--- src/rtl/wave_trig_reader_if.sv ---
// Bus bundle for wave_trig_reader: frame-ready strobe, sample RAM read
// port, column stream with valid/ready handshake, and status flags.
// The master modport is the reader itself; the slave modport is the
// surrounding system (RAM, producer and display consumer).
interface wave_trig_reader_if #(
    parameter int DATA_WIDTH = 16,
    parameter int BUF_LEN    = 1920,
    parameter int H_PIXELS   = 1280,
    parameter int V_PIXELS   = 720
);
    localparam int AW = $clog2(BUF_LEN);
    localparam int XW = $clog2(H_PIXELS);
    localparam int YW = $clog2(V_PIXELS);

    logic                         buf_ready;
    logic [AW-1:0]                rd_addr;
    logic signed [DATA_WIDTH-1:0] rd_data;
    logic                         col_valid;
    logic                         col_ready;
    logic [XW-1:0]                col_idx;
    logic [YW-1:0]                col_y;
    logic                         col_last;
    logic                         trig_found;
    logic                         overrun;

    modport master (
        input  buf_ready, rd_data, col_ready,
        output rd_addr, col_valid, col_idx, col_y, col_last, trig_found, overrun
    );

    modport slave (
        output buf_ready, rd_data, col_ready,
        input  rd_addr, col_valid, col_idx, col_y, col_last, trig_found, overrun
    );
endinterface

--- src/rtl/wave_trig_reader.sv ---
// wave_trig_reader: after each captured sample frame, searches the start of
// the buffer for the first rising zero crossing, then streams H_PIXELS plot
// columns starting at that trigger offset. Each column's row is the sample
// scaled by an arithmetic shift, mirrored about mid-screen and clamped to
// the display height.
//
// Optional feature: define WAVE_TRIG_HYST_EN to require the waveform to dip
// to -HYST_LVL or below before a zero crossing counts as a trigger. With the
// macro undefined any negative-to-non-negative step triggers.
module wave_trig_reader #(
    parameter int DATA_WIDTH = 16,
    parameter int BUF_LEN    = 1920,
    parameter int H_PIXELS   = 1280,
    parameter int V_PIXELS   = 720,
    parameter int SEARCH_LEN = 640,
    parameter int Y_SHIFT    = 7,
    parameter int HYST_LVL   = 256
) (
    input  logic               clk,
    input  logic               rst_n,
    wave_trig_reader_if.master bus
);
    localparam int AW      = $clog2(BUF_LEN);
    localparam int XW      = $clog2(H_PIXELS);
    localparam int YW      = $clog2(V_PIXELS);
    localparam int MAX_CNT = (SEARCH_LEN > H_PIXELS) ? SEARCH_LEN : H_PIXELS;
    localparam int CW      = $clog2(MAX_CNT + 1);
    localparam int EW      = DATA_WIDTH + 2;

    localparam logic [AW-1:0]        ADDR_LAST  = AW'(BUF_LEN - 1);
    localparam logic [CW-1:0]        CNT_SEARCH = CW'(SEARCH_LEN);
    localparam logic [CW-1:0]        CNT_H      = CW'(H_PIXELS);
    localparam logic [CW-1:0]        IDX_SLAST  = CW'(SEARCH_LEN - 1);
    localparam logic [CW-1:0]        IDX_HLAST  = CW'(H_PIXELS - 1);
    localparam logic signed [EW-1:0] Y_MID      = EW'(V_PIXELS / 2);
    localparam logic signed [EW-1:0] Y_MAX      = EW'(V_PIXELS - 1);

    // A trigger window plus a full screen must fit in the buffer.
    if ((SEARCH_LEN + H_PIXELS > BUF_LEN) || (HYST_LVL < 0)) begin : g_bad_cfg
        $error("wave_trig_reader: inconsistent parameters");
    end

    typedef enum logic [1:0] {IDLE, SEARCH, SCAN, DONE} state_t;

    state_t          r_state;
    state_t          w_next;

    logic            r_rst_meta;
    logic            r_rst_sync;
    logic            w_rst_n;

    logic [AW-1:0]   r_rd_addr;
    logic [CW-1:0]   r_cnt;
    logic            r_pend;
    logic [CW-1:0]   r_pend_idx;
    logic            r_prev_neg;
    logic            r_trig;

    logic            r_col_valid;
    logic [XW-1:0]   r_col_idx;
    logic [YW-1:0]   r_col_y;
    logic            r_col_last;
    logic            r_skid_valid;
    logic [XW-1:0]   r_skid_idx;
    logic [YW-1:0]   r_skid_y;
    logic            r_skid_last;

    logic            w_issue;
    logic            w_search_done;
    logic            w_pop;
    logic            w_room;
    logic [1:0]      w_occ;
    logic [AW-1:0]   w_addr_inc;
    logic            w_nonneg;
    logic            w_edge;
    logic            w_window_end;
    logic signed [EW-1:0] w_ext;
    logic signed [EW-1:0] w_shift;
    logic signed [EW-1:0] w_yraw;
    logic [YW-1:0]   w_ysat;
    logic [XW-1:0]   w_in_idx;
    logic            w_in_last;

`ifdef WAVE_TRIG_HYST_EN
    localparam logic signed [EW-1:0] HYST_NEG = -EW'(HYST_LVL);
    logic            r_armed;
    logic            w_deep;
`endif

    // Reset asserts immediately but releases only after two clock edges.
    always_ff @(posedge clk or negedge rst_n) begin
        if (!rst_n) begin
            r_rst_meta <= 1'b0;
            r_rst_sync <= 1'b0;
        end else begin
            r_rst_meta <= 1'b1;
            r_rst_sync <= r_rst_meta;
        end
    end

    assign w_rst_n = r_rst_sync;

    assign w_ext      = {{2{bus.rd_data[DATA_WIDTH-1]}}, bus.rd_data};
    assign w_shift    = w_ext >>> Y_SHIFT;
    assign w_yraw     = Y_MID - w_shift;
    assign w_nonneg   = ~bus.rd_data[DATA_WIDTH-1];
    assign w_addr_inc = (r_rd_addr == ADDR_LAST) ? '0 : r_rd_addr + 1'b1;
    assign w_in_idx   = XW'(r_pend_idx);
    assign w_in_last  = (r_pend_idx == IDX_HLAST);

    assign w_pop  = r_col_valid & bus.col_ready;
    assign w_occ  = {1'b0, r_col_valid} + {1'b0, r_skid_valid} + {1'b0, r_pend};
    assign w_room = (w_occ < 2'd2) || ((w_occ == 2'd2) && w_pop);

`ifdef WAVE_TRIG_HYST_EN
    assign w_deep = (w_ext <= HYST_NEG);
    assign w_edge = r_pend & r_prev_neg & w_nonneg & r_armed;
`else
    assign w_edge = r_pend & r_prev_neg & w_nonneg;
`endif
    assign w_window_end = r_pend & (r_pend_idx == IDX_SLAST);

    // Clamp the mirrored, scaled sample into the visible row range.
    always_comb begin
        w_ysat = YW'(w_yraw);
        if (w_yraw < 0) begin
            w_ysat = '0;
        end else if (w_yraw > Y_MAX) begin
            w_ysat = YW'(Y_MAX);
        end
    end

    // Frame sequencing state register.
    always_ff @(posedge clk or negedge w_rst_n) begin
        if (!w_rst_n) begin
            r_state <= IDLE;
        end else begin
            r_state <= w_next;
        end
    end

    // Next state and read-issue decisions; a scan read is only issued when
    // the output register plus skid slot can absorb its returning data.
    always_comb begin
        w_next        = r_state;
        w_issue       = 1'b0;
        w_search_done = 1'b0;
        case (r_state)
            IDLE: begin
                if (bus.buf_ready) begin
                    w_next = SEARCH;
                end
            end
            SEARCH: begin
                w_search_done = w_edge | w_window_end;
                w_issue       = (r_cnt < CNT_SEARCH) & ~w_search_done;
                if (w_search_done) begin
                    w_next = SCAN;
                end
            end
            SCAN: begin
                w_issue = (r_cnt < CNT_H) & w_room;
                if (w_pop && r_col_last) begin
                    w_next = DONE;
                end
            end
            DONE: begin
                w_next = IDLE;
            end
            default: begin
                w_next = IDLE;
            end
        endcase
    end

    // Address generation, trigger detection and the column output/skid pair.
    always_ff @(posedge clk or negedge w_rst_n) begin
        if (!w_rst_n) begin
            r_rd_addr    <= '0;
            r_cnt        <= '0;
            r_pend       <= 1'b0;
            r_pend_idx   <= '0;
            r_prev_neg   <= 1'b0;
            r_trig       <= 1'b0;
            r_col_valid  <= 1'b0;
            r_col_idx    <= '0;
            r_col_y      <= '0;
            r_col_last   <= 1'b0;
            r_skid_valid <= 1'b0;
            r_skid_idx   <= '0;
            r_skid_y     <= '0;
            r_skid_last  <= 1'b0;
`ifdef WAVE_TRIG_HYST_EN
            r_armed      <= 1'b0;
`endif
        end else begin
            r_pend <= w_issue;
            if (w_issue) begin
                r_pend_idx <= r_cnt;
                r_cnt      <= r_cnt + 1'b1;
                r_rd_addr  <= w_addr_inc;
            end
            case (r_state)
                IDLE: begin
                    if (bus.buf_ready) begin
                        r_rd_addr  <= '0;
                        r_cnt      <= '0;
                        r_prev_neg <= 1'b0;
                        r_trig     <= 1'b0;
`ifdef WAVE_TRIG_HYST_EN
                        r_armed    <= 1'b0;
`endif
                    end
                end
                SEARCH: begin
                    if (r_pend) begin
                        r_prev_neg <= ~w_nonneg;
`ifdef WAVE_TRIG_HYST_EN
                        if (w_nonneg) begin
                            r_armed <= 1'b0;
                        end else if (w_deep) begin
                            r_armed <= 1'b1;
                        end
`endif
                    end
                    if (w_search_done) begin
                        r_trig    <= w_edge;
                        r_rd_addr <= w_edge ? AW'(r_pend_idx) : '0;
                        r_cnt     <= '0;
                    end
                end
                SCAN: begin
                    if (!r_col_valid || w_pop) begin
                        if (r_skid_valid) begin
                            r_col_valid <= 1'b1;
                            r_col_idx   <= r_skid_idx;
                            r_col_y     <= r_skid_y;
                            r_col_last  <= r_skid_last;
                            if (r_pend) begin
                                r_skid_idx  <= w_in_idx;
                                r_skid_y    <= w_ysat;
                                r_skid_last <= w_in_last;
                            end else begin
                                r_skid_valid <= 1'b0;
                            end
                        end else if (r_pend) begin
                            r_col_valid <= 1'b1;
                            r_col_idx   <= w_in_idx;
                            r_col_y     <= w_ysat;
                            r_col_last  <= w_in_last;
                        end else begin
                            r_col_valid <= 1'b0;
                        end
                    end else if (r_pend) begin
                        r_skid_valid <= 1'b1;
                        r_skid_idx   <= w_in_idx;
                        r_skid_y     <= w_ysat;
                        r_skid_last  <= w_in_last;
                    end
                end
                default: begin
                end
            endcase
        end
    end

    assign bus.rd_addr    = r_rd_addr;
    assign bus.col_valid  = r_col_valid;
    assign bus.col_idx    = r_col_idx;
    assign bus.col_y      = r_col_y;
    assign bus.col_last   = r_col_last;
    assign bus.trig_found = r_trig;
    assign bus.overrun    = bus.buf_ready & (r_state != IDLE);
endmodule
--- src/flat_wrapper.sv ---
// flat-port wrapper written by rule: the top's interface ports become plain ports
module wave_trig_reader_flat 
#(
    parameter int DATA_WIDTH = 16,
    parameter int BUF_LEN    = 1920,
    parameter int H_PIXELS   = 1280,
    parameter int V_PIXELS   = 720,
    parameter int SEARCH_LEN = 640,
    parameter int Y_SHIFT    = 7,
    parameter int HYST_LVL   = 256
)
  (clk, rst_n, bus_buf_ready, bus_rd_data, bus_col_ready, bus_rd_addr, bus_col_valid, bus_col_idx, bus_col_y, bus_col_last, bus_trig_found, bus_overrun);
  wave_trig_reader_if #(.DATA_WIDTH(DATA_WIDTH), .BUF_LEN(BUF_LEN), .H_PIXELS(H_PIXELS), .V_PIXELS(V_PIXELS)) bus_i ();
  input  logic clk;
  input  logic rst_n;
  input wire logic [$bits(bus_i.buf_ready)-1:0] bus_buf_ready;
  input wire logic [$bits(bus_i.rd_data)-1:0] bus_rd_data;
  input wire logic [$bits(bus_i.col_ready)-1:0] bus_col_ready;
  output wire logic [$bits(bus_i.rd_addr)-1:0] bus_rd_addr;
  output wire logic [$bits(bus_i.col_valid)-1:0] bus_col_valid;
  output wire logic [$bits(bus_i.col_idx)-1:0] bus_col_idx;
  output wire logic [$bits(bus_i.col_y)-1:0] bus_col_y;
  output wire logic [$bits(bus_i.col_last)-1:0] bus_col_last;
  output wire logic [$bits(bus_i.trig_found)-1:0] bus_trig_found;
  output wire logic [$bits(bus_i.overrun)-1:0] bus_overrun;
  assign bus_i.buf_ready = bus_buf_ready;
  assign bus_i.rd_data = bus_rd_data;
  assign bus_i.col_ready = bus_col_ready;
  assign bus_rd_addr = bus_i.rd_addr;
  assign bus_col_valid = bus_i.col_valid;
  assign bus_col_idx = bus_i.col_idx;
  assign bus_col_y = bus_i.col_y;
  assign bus_col_last = bus_i.col_last;
  assign bus_trig_found = bus_i.trig_found;
  assign bus_overrun = bus_i.overrun;
  wave_trig_reader #(.DATA_WIDTH(DATA_WIDTH), .BUF_LEN(BUF_LEN), .H_PIXELS(H_PIXELS), .V_PIXELS(V_PIXELS), .SEARCH_LEN(SEARCH_LEN), .Y_SHIFT(Y_SHIFT), .HYST_LVL(HYST_LVL)) u_core (.clk(clk), .rst_n(rst_n), .bus(bus_i));
endmodule
--- config.mk ---
export PLATFORM = ihp-sg13g2
export DESIGN_NAME = wave_trig_reader_flat
export DESIGN_NICKNAME = d
export VERILOG_FILES = /design/src/rtl/wave_trig_reader_if.sv /design/src/rtl/wave_trig_reader.sv /design/src/flat_wrapper.sv
export SDC_FILE = /design/constraint.sdc
export NUM_CORES = 1
export LEC_CHECK = 0
export BUFFER_PORTS_ARGS = -buffer_cell sg13g2_buf_2
export CAP_MARGIN = 20
export CORE_MARGIN = 20
export CORE_UTILIZATION = 55
export CTS_CLUSTER_DIAMETER = 30
export DETAILED_ROUTE_END_ITERATION = 12
export GPL_TIMING_DRIVEN = 0
export HOLD_SLACK_MARGIN = 0.15
export PLACE_DENSITY = 0.89
export SETUP_SLACK_MARGIN = 0.05
export SLEW_MARGIN = 20
export SYNTH_ARGS = -nofsm -noshare
export SYNTH_HDL_FRONTEND = slang
export SYNTH_SLANG_ARGS = --single-unit
--- constraint.sdc ---
create_clock -name clk -period 2.82 [get_ports clk]
set_clock_uncertainty 0.2 [all_clocks]
set_input_delay 0.282 -clock clk [delete_from_list [all_inputs] [get_ports clk]]
set_output_delay 0.282 -clock clk [all_outputs]
set_load 0.005 [all_outputs]
**Word-level counts from Yosys, hierarchy flattened**

Index checks and enable logic that the tools add are counted.

- Bits in registers: 86
- Input bits: 20
- Output and inout bits: 36
- Word-level logic and storage cells: 110

- Add/subtract/negate cells: 5
- Order comparisons: 5
- Equality and inequality tests: 13
- Muxes and demuxes: 43
- Bitwise operators: 10
- Reductions and logical operators: 17

Operator list:

| operator | count |
|---|---|
| $mux 11 | 13 |
| $mux 10 | 7 |
| $pmux 11 s2 | 2 |
| $add 11x1->11 const B | 2 |
| $eq 11x11->1 const B | 2 |
| $mux 1 | 14 |
| $reduce_and 3->1 | 4 |
| $eq 11x10->1 const B | 1 |
| $gt 11x11->1 const B | 1 |
| $lt 11x1->1 const B | 1 |
| $lt 11x10->1 const B | 1 |
| $lt 11x11->1 const B | 1 |
| $sub 10x9->11 const A | 1 |
| $ne 2x1->1 const B | 5 |
| $pmux 2 s4 | 1 |
| $reduce_bool 2->1 | 4 |
| $and 1x1->1 | 7 |
| $eq 2x2->1 const B | 3 |
| $mux 2 | 3 |
| $pmux 1 s2 | 3 |
| $reduce_and 2->1 | 3 |
| $add 1x1->2 | 1 |
| $add 2x1->2 | 1 |
| $eq 2x1->1 const B | 1 |
| other kinds (8) | 11 |

**Logic depth before layout (Yosys ltp)**

Gate-level depths: netlist of the first run.

- Depth after elaboration: 10
- Mapped depth: 9
- Depth with buffers taken out: 6

**Worst setup path after synthesis of the first run**

Ideal clock, no wire load.

- Path kind: flip-flop to flip-flop
- Start: register u_core.r_state[0]
- End: register u_core.r_rd_addr[7], in the netlist u_core.bus.rd_addr[7]
- Setup time: 0.119 ns
- Arrival time: 1.100 ns
- Data required time: 2.501 ns
- Path slack: 1.401 ns
- Cell stages (with the launch flop): 8
- Buffers on the path: 1
- Clock period less this slack: 1.419 ns
- Cell sequence: dfrbpq_1 > buf_8 > nor2b_1 > nand4_1 > a21o_1 > a21oi_1 > mux2_1 > a21o_1

- Word-level cells in the longest chain between the ends: 5
- Elaborated cells on any way between the ends: 9
- Those cells by class: eq/ne (2); mux (6); reduce/logical (1)

Ends and longest elaborated chain:

| what | line | text |
|---|---|---|
| from (decl) | wave_trig_reader.sv:45 | `state_t r_state;` |
| from (signal assigned) | wave_trig_reader.sv:138 | `r_state <= w_next;` |
| $eq 2x2->1 / $eq 2x1->1 (equally long branches) | wave_trig_reader.sv:148, wave_trig_reader.sv:203 |  |
| $pmux 1 s2 | wave_trig_reader.sv:148 | `case (r_state)` |
| $mux 11 | wave_trig_reader.sv:198 | `if (w_issue) begin` |
| $mux 11, on equally long branches | wave_trig_reader.sv:226, wave_trig_reader.sv:205 |  |
| $pmux 11 s2 (*) | wave_trig_reader.sv:203 | `case (r_state)` |
| to (signal assigned) | wave_trig_reader.sv:201 | `r_rd_addr <= w_addr_inc;` |
| to (signal assigned) | wave_trig_reader.sv:228 | `r_rd_addr <= w_edge ? AW'(r_pend_idx) : '0;` |
| to (decl) | wave_trig_reader.sv:52 | `logic [AW-1:0] r_rd_addr;` |

Mark *: on every way between the ends. The rest lies on a longest branch, timed or not.
A chain may end at the register's enable or synchronous reset.

**Worst setup path in the final report of the first run**

- Start: input bus_col_ready
- End: register u_core.r_skid_y[9]

- Word-level cells in the longest chain between the ends: 4
- Elaborated cells on any way between the ends: 5
- Those cells by class: eq/ne (1); mux (1); bitwise (1); reduce/logical (2)

Ends and longest elaborated chain:

| what | line | text |
|---|---|---|
| from (decl) | flat_wrapper.sv:18 | `input wire logic [$bits(bus_i.col_ready)-1:0] bus_col_ready;` |
| $and 1x1->1 (*) | wave_trig_reader.sv:111 | `assign w_pop = r_col_valid & bus.col_ready;` |
| $logic_or 1x1->1 (*) | wave_trig_reader.sv:233 | `if (!r_col_valid \|\| w_pop) begin` |
| $ne 2x1->1 (no source line) | n/a |  |
| $reduce_and 2->1 (no source line) | n/a |  |
| to (signal assigned) | wave_trig_reader.sv:241 | `r_skid_y <= w_ysat;` |
| to (signal assigned) | wave_trig_reader.sv:257 | `r_skid_y <= w_ysat;` |
| to (decl) | wave_trig_reader.sv:65 | `logic [YW-1:0] r_skid_y;` |

Marked as above.

==> results of run 1 <==
-- power breakdown --
group | internal [mW] | switching (mW)
Combinational | 0.901 | 0.837
Clock | 0.439 | 0.331
Sequential | 2.19 | 0.172
Total | 3.53 | 1.34
-- worst max-delay path: cells and delay by family --
family	cells	cell delay, ns
AOI/OAI and AO/OA	1	0.05
and+or+nand+nor	4	0.52
buffers and inverters	6	1.64
-- layer usage --
layer | track usage (%) | up-vias | part of all wire [%]
Metal1 | - | 1932 | -
Metal2 | 28.7 | 2081 | 50
Metal3 | 14.6 | 293 | 39
Metal4 | 1.10 | 7 | 10
Metal5 | 0 | - | 0.17
-- registers in the layout, summed over array words and instances (netlist names), 2 cells and up --
name and flops:
u_core.r_pend_idx 11, u_core.bus.col_idx 11, u_core.bus.rd_addr 11, u_core.bus.col_y 10, u_core.r_cnt 11, u_core.r_skid_idx 11, u_core.r_state 2, u_core.r_skid_y 10
-- synthesized netlist by cell type (4+ instances only) --
| cell | number |
|---|---|
| nand4_1 | 9 |
| nand3_1 | 17 |
| xnor2_1 | 7 |
| buf_1 | 12 |
| mux2_1 | 26 |
| a22oi_1 | 7 |
| nand2_1 | 28 |
| dfrbpq_1 | 86 |
| nor3_1 | 5 |
| a21o_1 | 8 |
| o21ai_1 | 35 |
| nor2_1 | 31 |
| buf_8 | 5 |
| or3_1 | 6 |
| buf_2 | 5 |
| a21oi_1 | 56 |
| nand3b_1 | 5 |
| and2_1 | 20 |
| inv_1 | 26 |
| a221oi_1 | 5 |
| xor2_1 | 4 |
-- final cells by class --
cell class	instances	share of cell area [%]
multi-input combinational	298	31.3
clock inverter	10	0.546
buffer	25	2.95
timing repair buffer	147	17.5
clock buffer	17	3.93
sequential	86	42.2
inverter	27	1.49
tie	1	0.0727
-- through the flow --
stage	area [µm²]	std cells	setup slack [ns]	power [mW]	util (%)
finish	9980	611	0.342	4.87	74.2
global route	9980	611	0.269	5.07	74.2
CTS	9980	611	0.483	4.74	74.2
detailed placement	8470	519	0.948	3.63	63.0
global placement	8220	485	0.322	3.50	61.2
floorplan	7790	437	0.818	3.14	-
-- kinds of logic after synthesis --
group | after synthesis | synth area share, %
multiplexers | 28 | 6.57
other | 1 | 0.0932
XOR/XNOR | 11 | 2.05
AND/OR/NAND/NOR | 146 | 17.3
buffers and inverters | 52 | 5.69
AO/OA/AOI/OAI | 113 | 14.2
flip-flops | 86 | 54.1
-- worst paths after layout --
kind / to / cells after the start / from / slack, ns
worst max-delay path: u_core.r_skid_y[9] / 11 / bus_col_ready / 0.34
worst min-delay path: u_core.r_prev_neg / 2 / u_core.r_prev_neg / 0.15
worst max register to register: u_core.r_skid_y[9] / 10 / u_core.r_state[0] / 0.42
worst min register to register: u_core.r_prev_neg / 2 / u_core.r_prev_neg / 0.15
max in group asynchronous: u_core.r_cnt[0] / 3 / u_core.r_rst_sync / 1.63
min in group asynchronous: u_core.r_prev_neg / 1 / u_core.r_rst_sync / 0.25
-- timing repair --
item / CTS / global route
resized for setup: 0 / 0
hold endpoints to repair: 53 / 0
hold buffers: 65 / 0
==> metrics, run 1 <==
placer congestion estimate=0.525; Critical Path AT=roughly 2.5 ns; row count=30; Setup Total Neg Slack=0 ns; most frequent cells in the layout=86 x dfrbpq_1, 65 x dlygate4sd3_1, 56 x a21oi_1, 53 x buf_2, 46 x buf_1; most frequent CP cell=dlygate4sd3_1; number of global-route vias before repair=4203; Clk Latency, worst-skew pair=approximately 0.34 ns; worst min path class=flip-flop to flip-flop; power density over the cells=488 nW/µm²; Synth Flop Type=dfrbpq_1; DIE HEIGHT=159 µm; final WL=slightly below 20000 µm; crit path max-delay cell type=dlygate4sd3_1; Metal4 wire len=just under 2000 µm; post-synth cell types=39; Final Hold Viols=0; wire per inst=around 32 µm; outcome=finished, violations left; Crit path largest cell delay=0.43 ns; Vias/cell=between 7 and 8; fin crit period=2.48 ns; initial cell density of the core=57.9%; clk slew on worst S/H paths=around 0.04 ns; wl on Metal2=9900 µm; port bufs=48; Peak Freq=approximately 0.40 GHz; overall routing resource usage=10.6%; DP Wirelength=11800 µm; CTS root buf=buf_4; sequential-to-total area share from yosys stat=54.1%; crit start category=input port; drt drc=0; synth top area cells=dfrbpq_1 54%, a21oi_1 6.5%, mux2_1 6.1%; max-slew violations=0; critical path peak fanout=8; syn avg cell area=17.8 µm²; Yosys reg bits=between 80 and 90; kind of critical path=input port to flip-flop; max-fanout violation count=1; largest net degree at the start of global routing=17; Syn-to-layout area delta=28.1%; Peak VDD IR=0.00791 V; Total Die Area=about 25000 µm²; Critical Path End Type=flip-flop; Fillers=490; TritonCTS clock tree=built; clk buf depth=2; Synth area leader=dfrbpq_1; overflow left after global routing=0; Vias=~4300; YS warnings=1; TritonRoute pass-1 iters=5; failing checks=fanout limit; storage element area=4210 µm²; Initial DRC Count=332; RSZ-0062 raised after global routing=no; hold slack=0.149 ns; Cell Area, Synth=7790 µm²; wire length on Metal3=between 7000 and 8000 µm; Final nets=roughly 620; Worst-Margin Slew=~0.39 ns; fraction of layout cells with a size suffix above 1=between 15 and 20%; htree depth=4; Post-Syn Instances=between 400 and 500; period utilization=87.9%; initial antenna violation count=0; final setup violation count=0; crit-path cells=dlygate4sd3_1 > buf_2 > nor2b_2 > or2_2 > and3_1 > buf_2 > buf_1 > nand3_1 > dlygate4sd3_1 > o21ai_1 > dlygate4sd3_1; Post-Syn Nets=457; Slew HR=a little over four fifths; n_taps=0; area of the multi-input gates=~3100 µm²; Worst Path Required=~2.8 ns; static leakage=approximately 310 nW; diode count=0; # Max-Cap Violations=0; post-route antenna net violation count=0; die width=159 µm; first-pass GRT wire length=between 30000 and 40000 µm; Core ar.=13400 µm²; CTS Buf Count=17; boundary pin count=56; Clock Sink Count=86; post-CTS setup buffers=0; Synth top area share=approximately 54%; most common cell after layout, fill and taps aside=dfrbpq_1
Note: power is estimated with default switching activity, not from simulation.
==> run 2: changes to the inputs <==
--- a/config.mk
+++ b/config.mk
@@ -7,13 +7,13 @@
 export LEC_CHECK = 0
 export BUFFER_PORTS_ARGS = -buffer_cell sg13g2_buf_2
 export CAP_MARGIN = 20
-export CORE_MARGIN = 20
 export CORE_UTILIZATION = 55
 export CTS_CLUSTER_DIAMETER = 30
 export DETAILED_ROUTE_END_ITERATION = 12
 export GPL_TIMING_DRIVEN = 0
 export HOLD_SLACK_MARGIN = 0.15
 export PLACE_DENSITY = 0.89
+export REMOVE_ABC_BUFFERS = 1
 export SETUP_SLACK_MARGIN = 0.05
 export SLEW_MARGIN = 20
 export SYNTH_ARGS = -nofsm -noshare
==> metrics, run 2 (synthesis gave the netlist of run 1 again) <==
final instance area=9660 µm² (-3.1%); wire per inst=35.5 µm (+10%); crit path max-delay cell type=dlygate4sd3_1; diode count=0 (unchanged); largest net degree at the start of global routing=17 (unchanged); post-route antenna net violation count=0 (unchanged); n_taps=0 (unchanged); delay-heaviest family, CP=buffers and inverters; Worst-Margin Slew=0.459 ns (+0.0718 ns); Peak VDD IR=0.00700 V (-12%); first-pass GRT wire length=32200 µm (+5.2%); period utilization=92.2% (+4.3 points); placer congestion estimate=0.457 (-13%); r2r setup slk=0.22 ns (-0.20 ns); Vias=4470 (+3.6%); max-fanout violation count=1 (unchanged); most frequent cells in the layout=86 x dfrbpq_1, 59 x dlygate4sd3_1, 56 x a21oi_1, 51 x buf_2, 41 x buf_1; TritonCTS clock tree=built; final WL=21000 µm (+6.6%); boundary pin count=56 (unchanged); htree depth=4 (unchanged); Critical Path AT=2.62 ns (+0.12 ns); final core utilization=69.6% (-4.7 points); kind of critical path=flip-flop to flip-flop; Syn-to-layout area delta=24.1%; worst path bufs/invs=7 (+1); overflow left after global routing=0 (unchanged); number of global-route vias before repair=4217 (+0.33%); RSZ-0062 raised after global routing=no; clk buf depth=2 (unchanged); Slew HR=81.7% (-2.9 points); Total Die Area=23700 µm² (-6.2%); Peak Freq=0.385 GHz (-4.6%); placed inst area=8250 µm² (-2.6%); crit start category=flip-flop; overall routing resource usage=12.2% (+1.6 points); most frequent CP cell=buf_2; clk slew on worst S/H paths=0.04 ns (about the same); post-CTS setup buffers=0 (unchanged); Critical Path End Type=flip-flop; Vias/cell=7.58 (+7.3%); port bufs=48 (unchanged); fin crit period=2.60 ns (+0.120 ns); drt drc=0 (unchanged); Clk Latency, worst-skew pair=0.34 ns (about the same); die width=154 µm (-3.1%); Final Hold Viols=0 (unchanged); fraction of layout cells with a size suffix above 1=14.2% (-1.1 points); critical path peak fanout=8 (unchanged); final setup violation count=0 (unchanged); CTS Buf Count=17 (unchanged); Initial DRC Count=593 (+79%); Core ar.=13900 µm² (+3.3%); power density over the cells=494 nW/µm² (+1.2%); Crit path largest cell delay=0.42 ns (about the same); initial antenna violation count=0 (unchanged); max-slew violations=0 (unchanged); DP Wirelength=11100 µm (-6.1%); DIE HEIGHT=154 µm (-3.1%); worst min path class=flip-flop to flip-flop; Final nets=602 (-3.4%); initial cell density of the core=56.1% (-1.9 points); Worst Path Required=2.84 ns (about the same); TritonRoute pass-1 iters=5 (unchanged); row count=31 (+3.3%); outcome=finished, violations left; static leakage=366 nW (+17%); Clock Sink Count=86 (unchanged); failing checks=fanout limit; crit-path cells=buf_1 > buf_2 > buf_1 > or2_2 > and3_1 > buf_2 > buf_2 > nand3_1 > dlygate4sd3_1 > o21ai_1 > dlygate4sd3_1; most common cell after layout, fill and taps aside=dfrbpq_1; # Max-Cap Violations=0 (unchanged); CTS root buf=buf_4
==> run 2: cell types whose count changed in the layout (fill, tap and decap cells not counted) <==
cell / previous run / this run
buf_2: 53 / 51
buf_1: 46 / 41
dlygate4sd3_1: 65 / 59
buf_8: 21 / 16
buf_4: 4 / 1
==> run 2: worst paths after layout <==
kind	end	startpoint	cells after the start
worst max register to register	u_core.r_skid_y[9]	u_core.r_skid_valid	11
worst min-delay path	u_core.bus.col_idx[8]	u_core.bus.col_idx[8]	2
worst min register to register	u_core.bus.col_idx[8]	u_core.bus.col_idx[8]	2
worst max-delay path	u_core.r_skid_y[9]	u_core.r_skid_valid	11
max in group asynchronous	u_core.bus.rd_addr[8]	u_core.r_rst_sync	3
min in group asynchronous	u_core.r_rst_meta	rst_n	2
==> run 2: worst register-to-register path, stage by stage (launching register included) <==
cell and delay [ns]:
dfrbpq_1 0.17, buf_1 0.12, buf_2 0.17, buf_1 0.20, or2_2 0.16, and3_1 0.15, buf_2 0.15, buf_2 0.17
nand3_1 0.11, dlygate4sd3_1 0.42, o21ai_1 0.06, dlygate4sd3_1 0.40
==> run 2: metrics by stage <==
step | worst slack (ns) | hold slack [ns] | cells | total power [mW] | setup TNS (ns)
6_report | 0.221 | 0.153 | 590 | 4.77 | 0
5_1_grt | 0.131 | 0.168 | 590 | 4.95 | 0
4_1_cts | 0.200 | 0.153 | 590 | 4.57 | 0
3_5_place_dp | 0.831 | -0.0118 | 504 | 3.51 | 0
3_3_place_gp | -0.295 | -0.0130 | 460 | 3.37 | -1.94
2_1_floorplan | 0.428 | -0.0164 | 412 | 3.03 | 0
==> run 2: where the power goes <==
| part | switching, mW | internal (mW) |
|---|---|---|
| clock | 0.348 | 0.439 |
| sequential | 0.194 | 2.19 |
| combinational | 0.833 | 0.768 |
| total | 1.38 | 3.39 |
==> run 2: what timing repair did <==
action / in CTS / in global routing
hold endpoints to repair: 50 / 0
gates resized for setup: 0 / 3
hold buffers: 59 / 0
endpoints found under the setup margin: 0 / 1
==> run 2: area by class of cell <==
cell class / instances / area [µm²]
clock buffers: 17 / 392
clock inverters: 10 / 54.4
fillers: 477 / 4230
inverters: 27 / 149
multi-input cells: 298 / 3120
flip-flops and latches: 86 / 4210
tie cells: 1 / 7.26
repair buffers: 151 / 1720
==> run 2: metal layers <==
layer / GRT usage [%] / share of wire, % / wire (µm)
Metal2: 33.6 / 47 / 9890
Metal5: 0 / 0.091 / 19
Metal4: 3.03 / 16 / 3400
Metal3: 14.9 / 37 / 7650
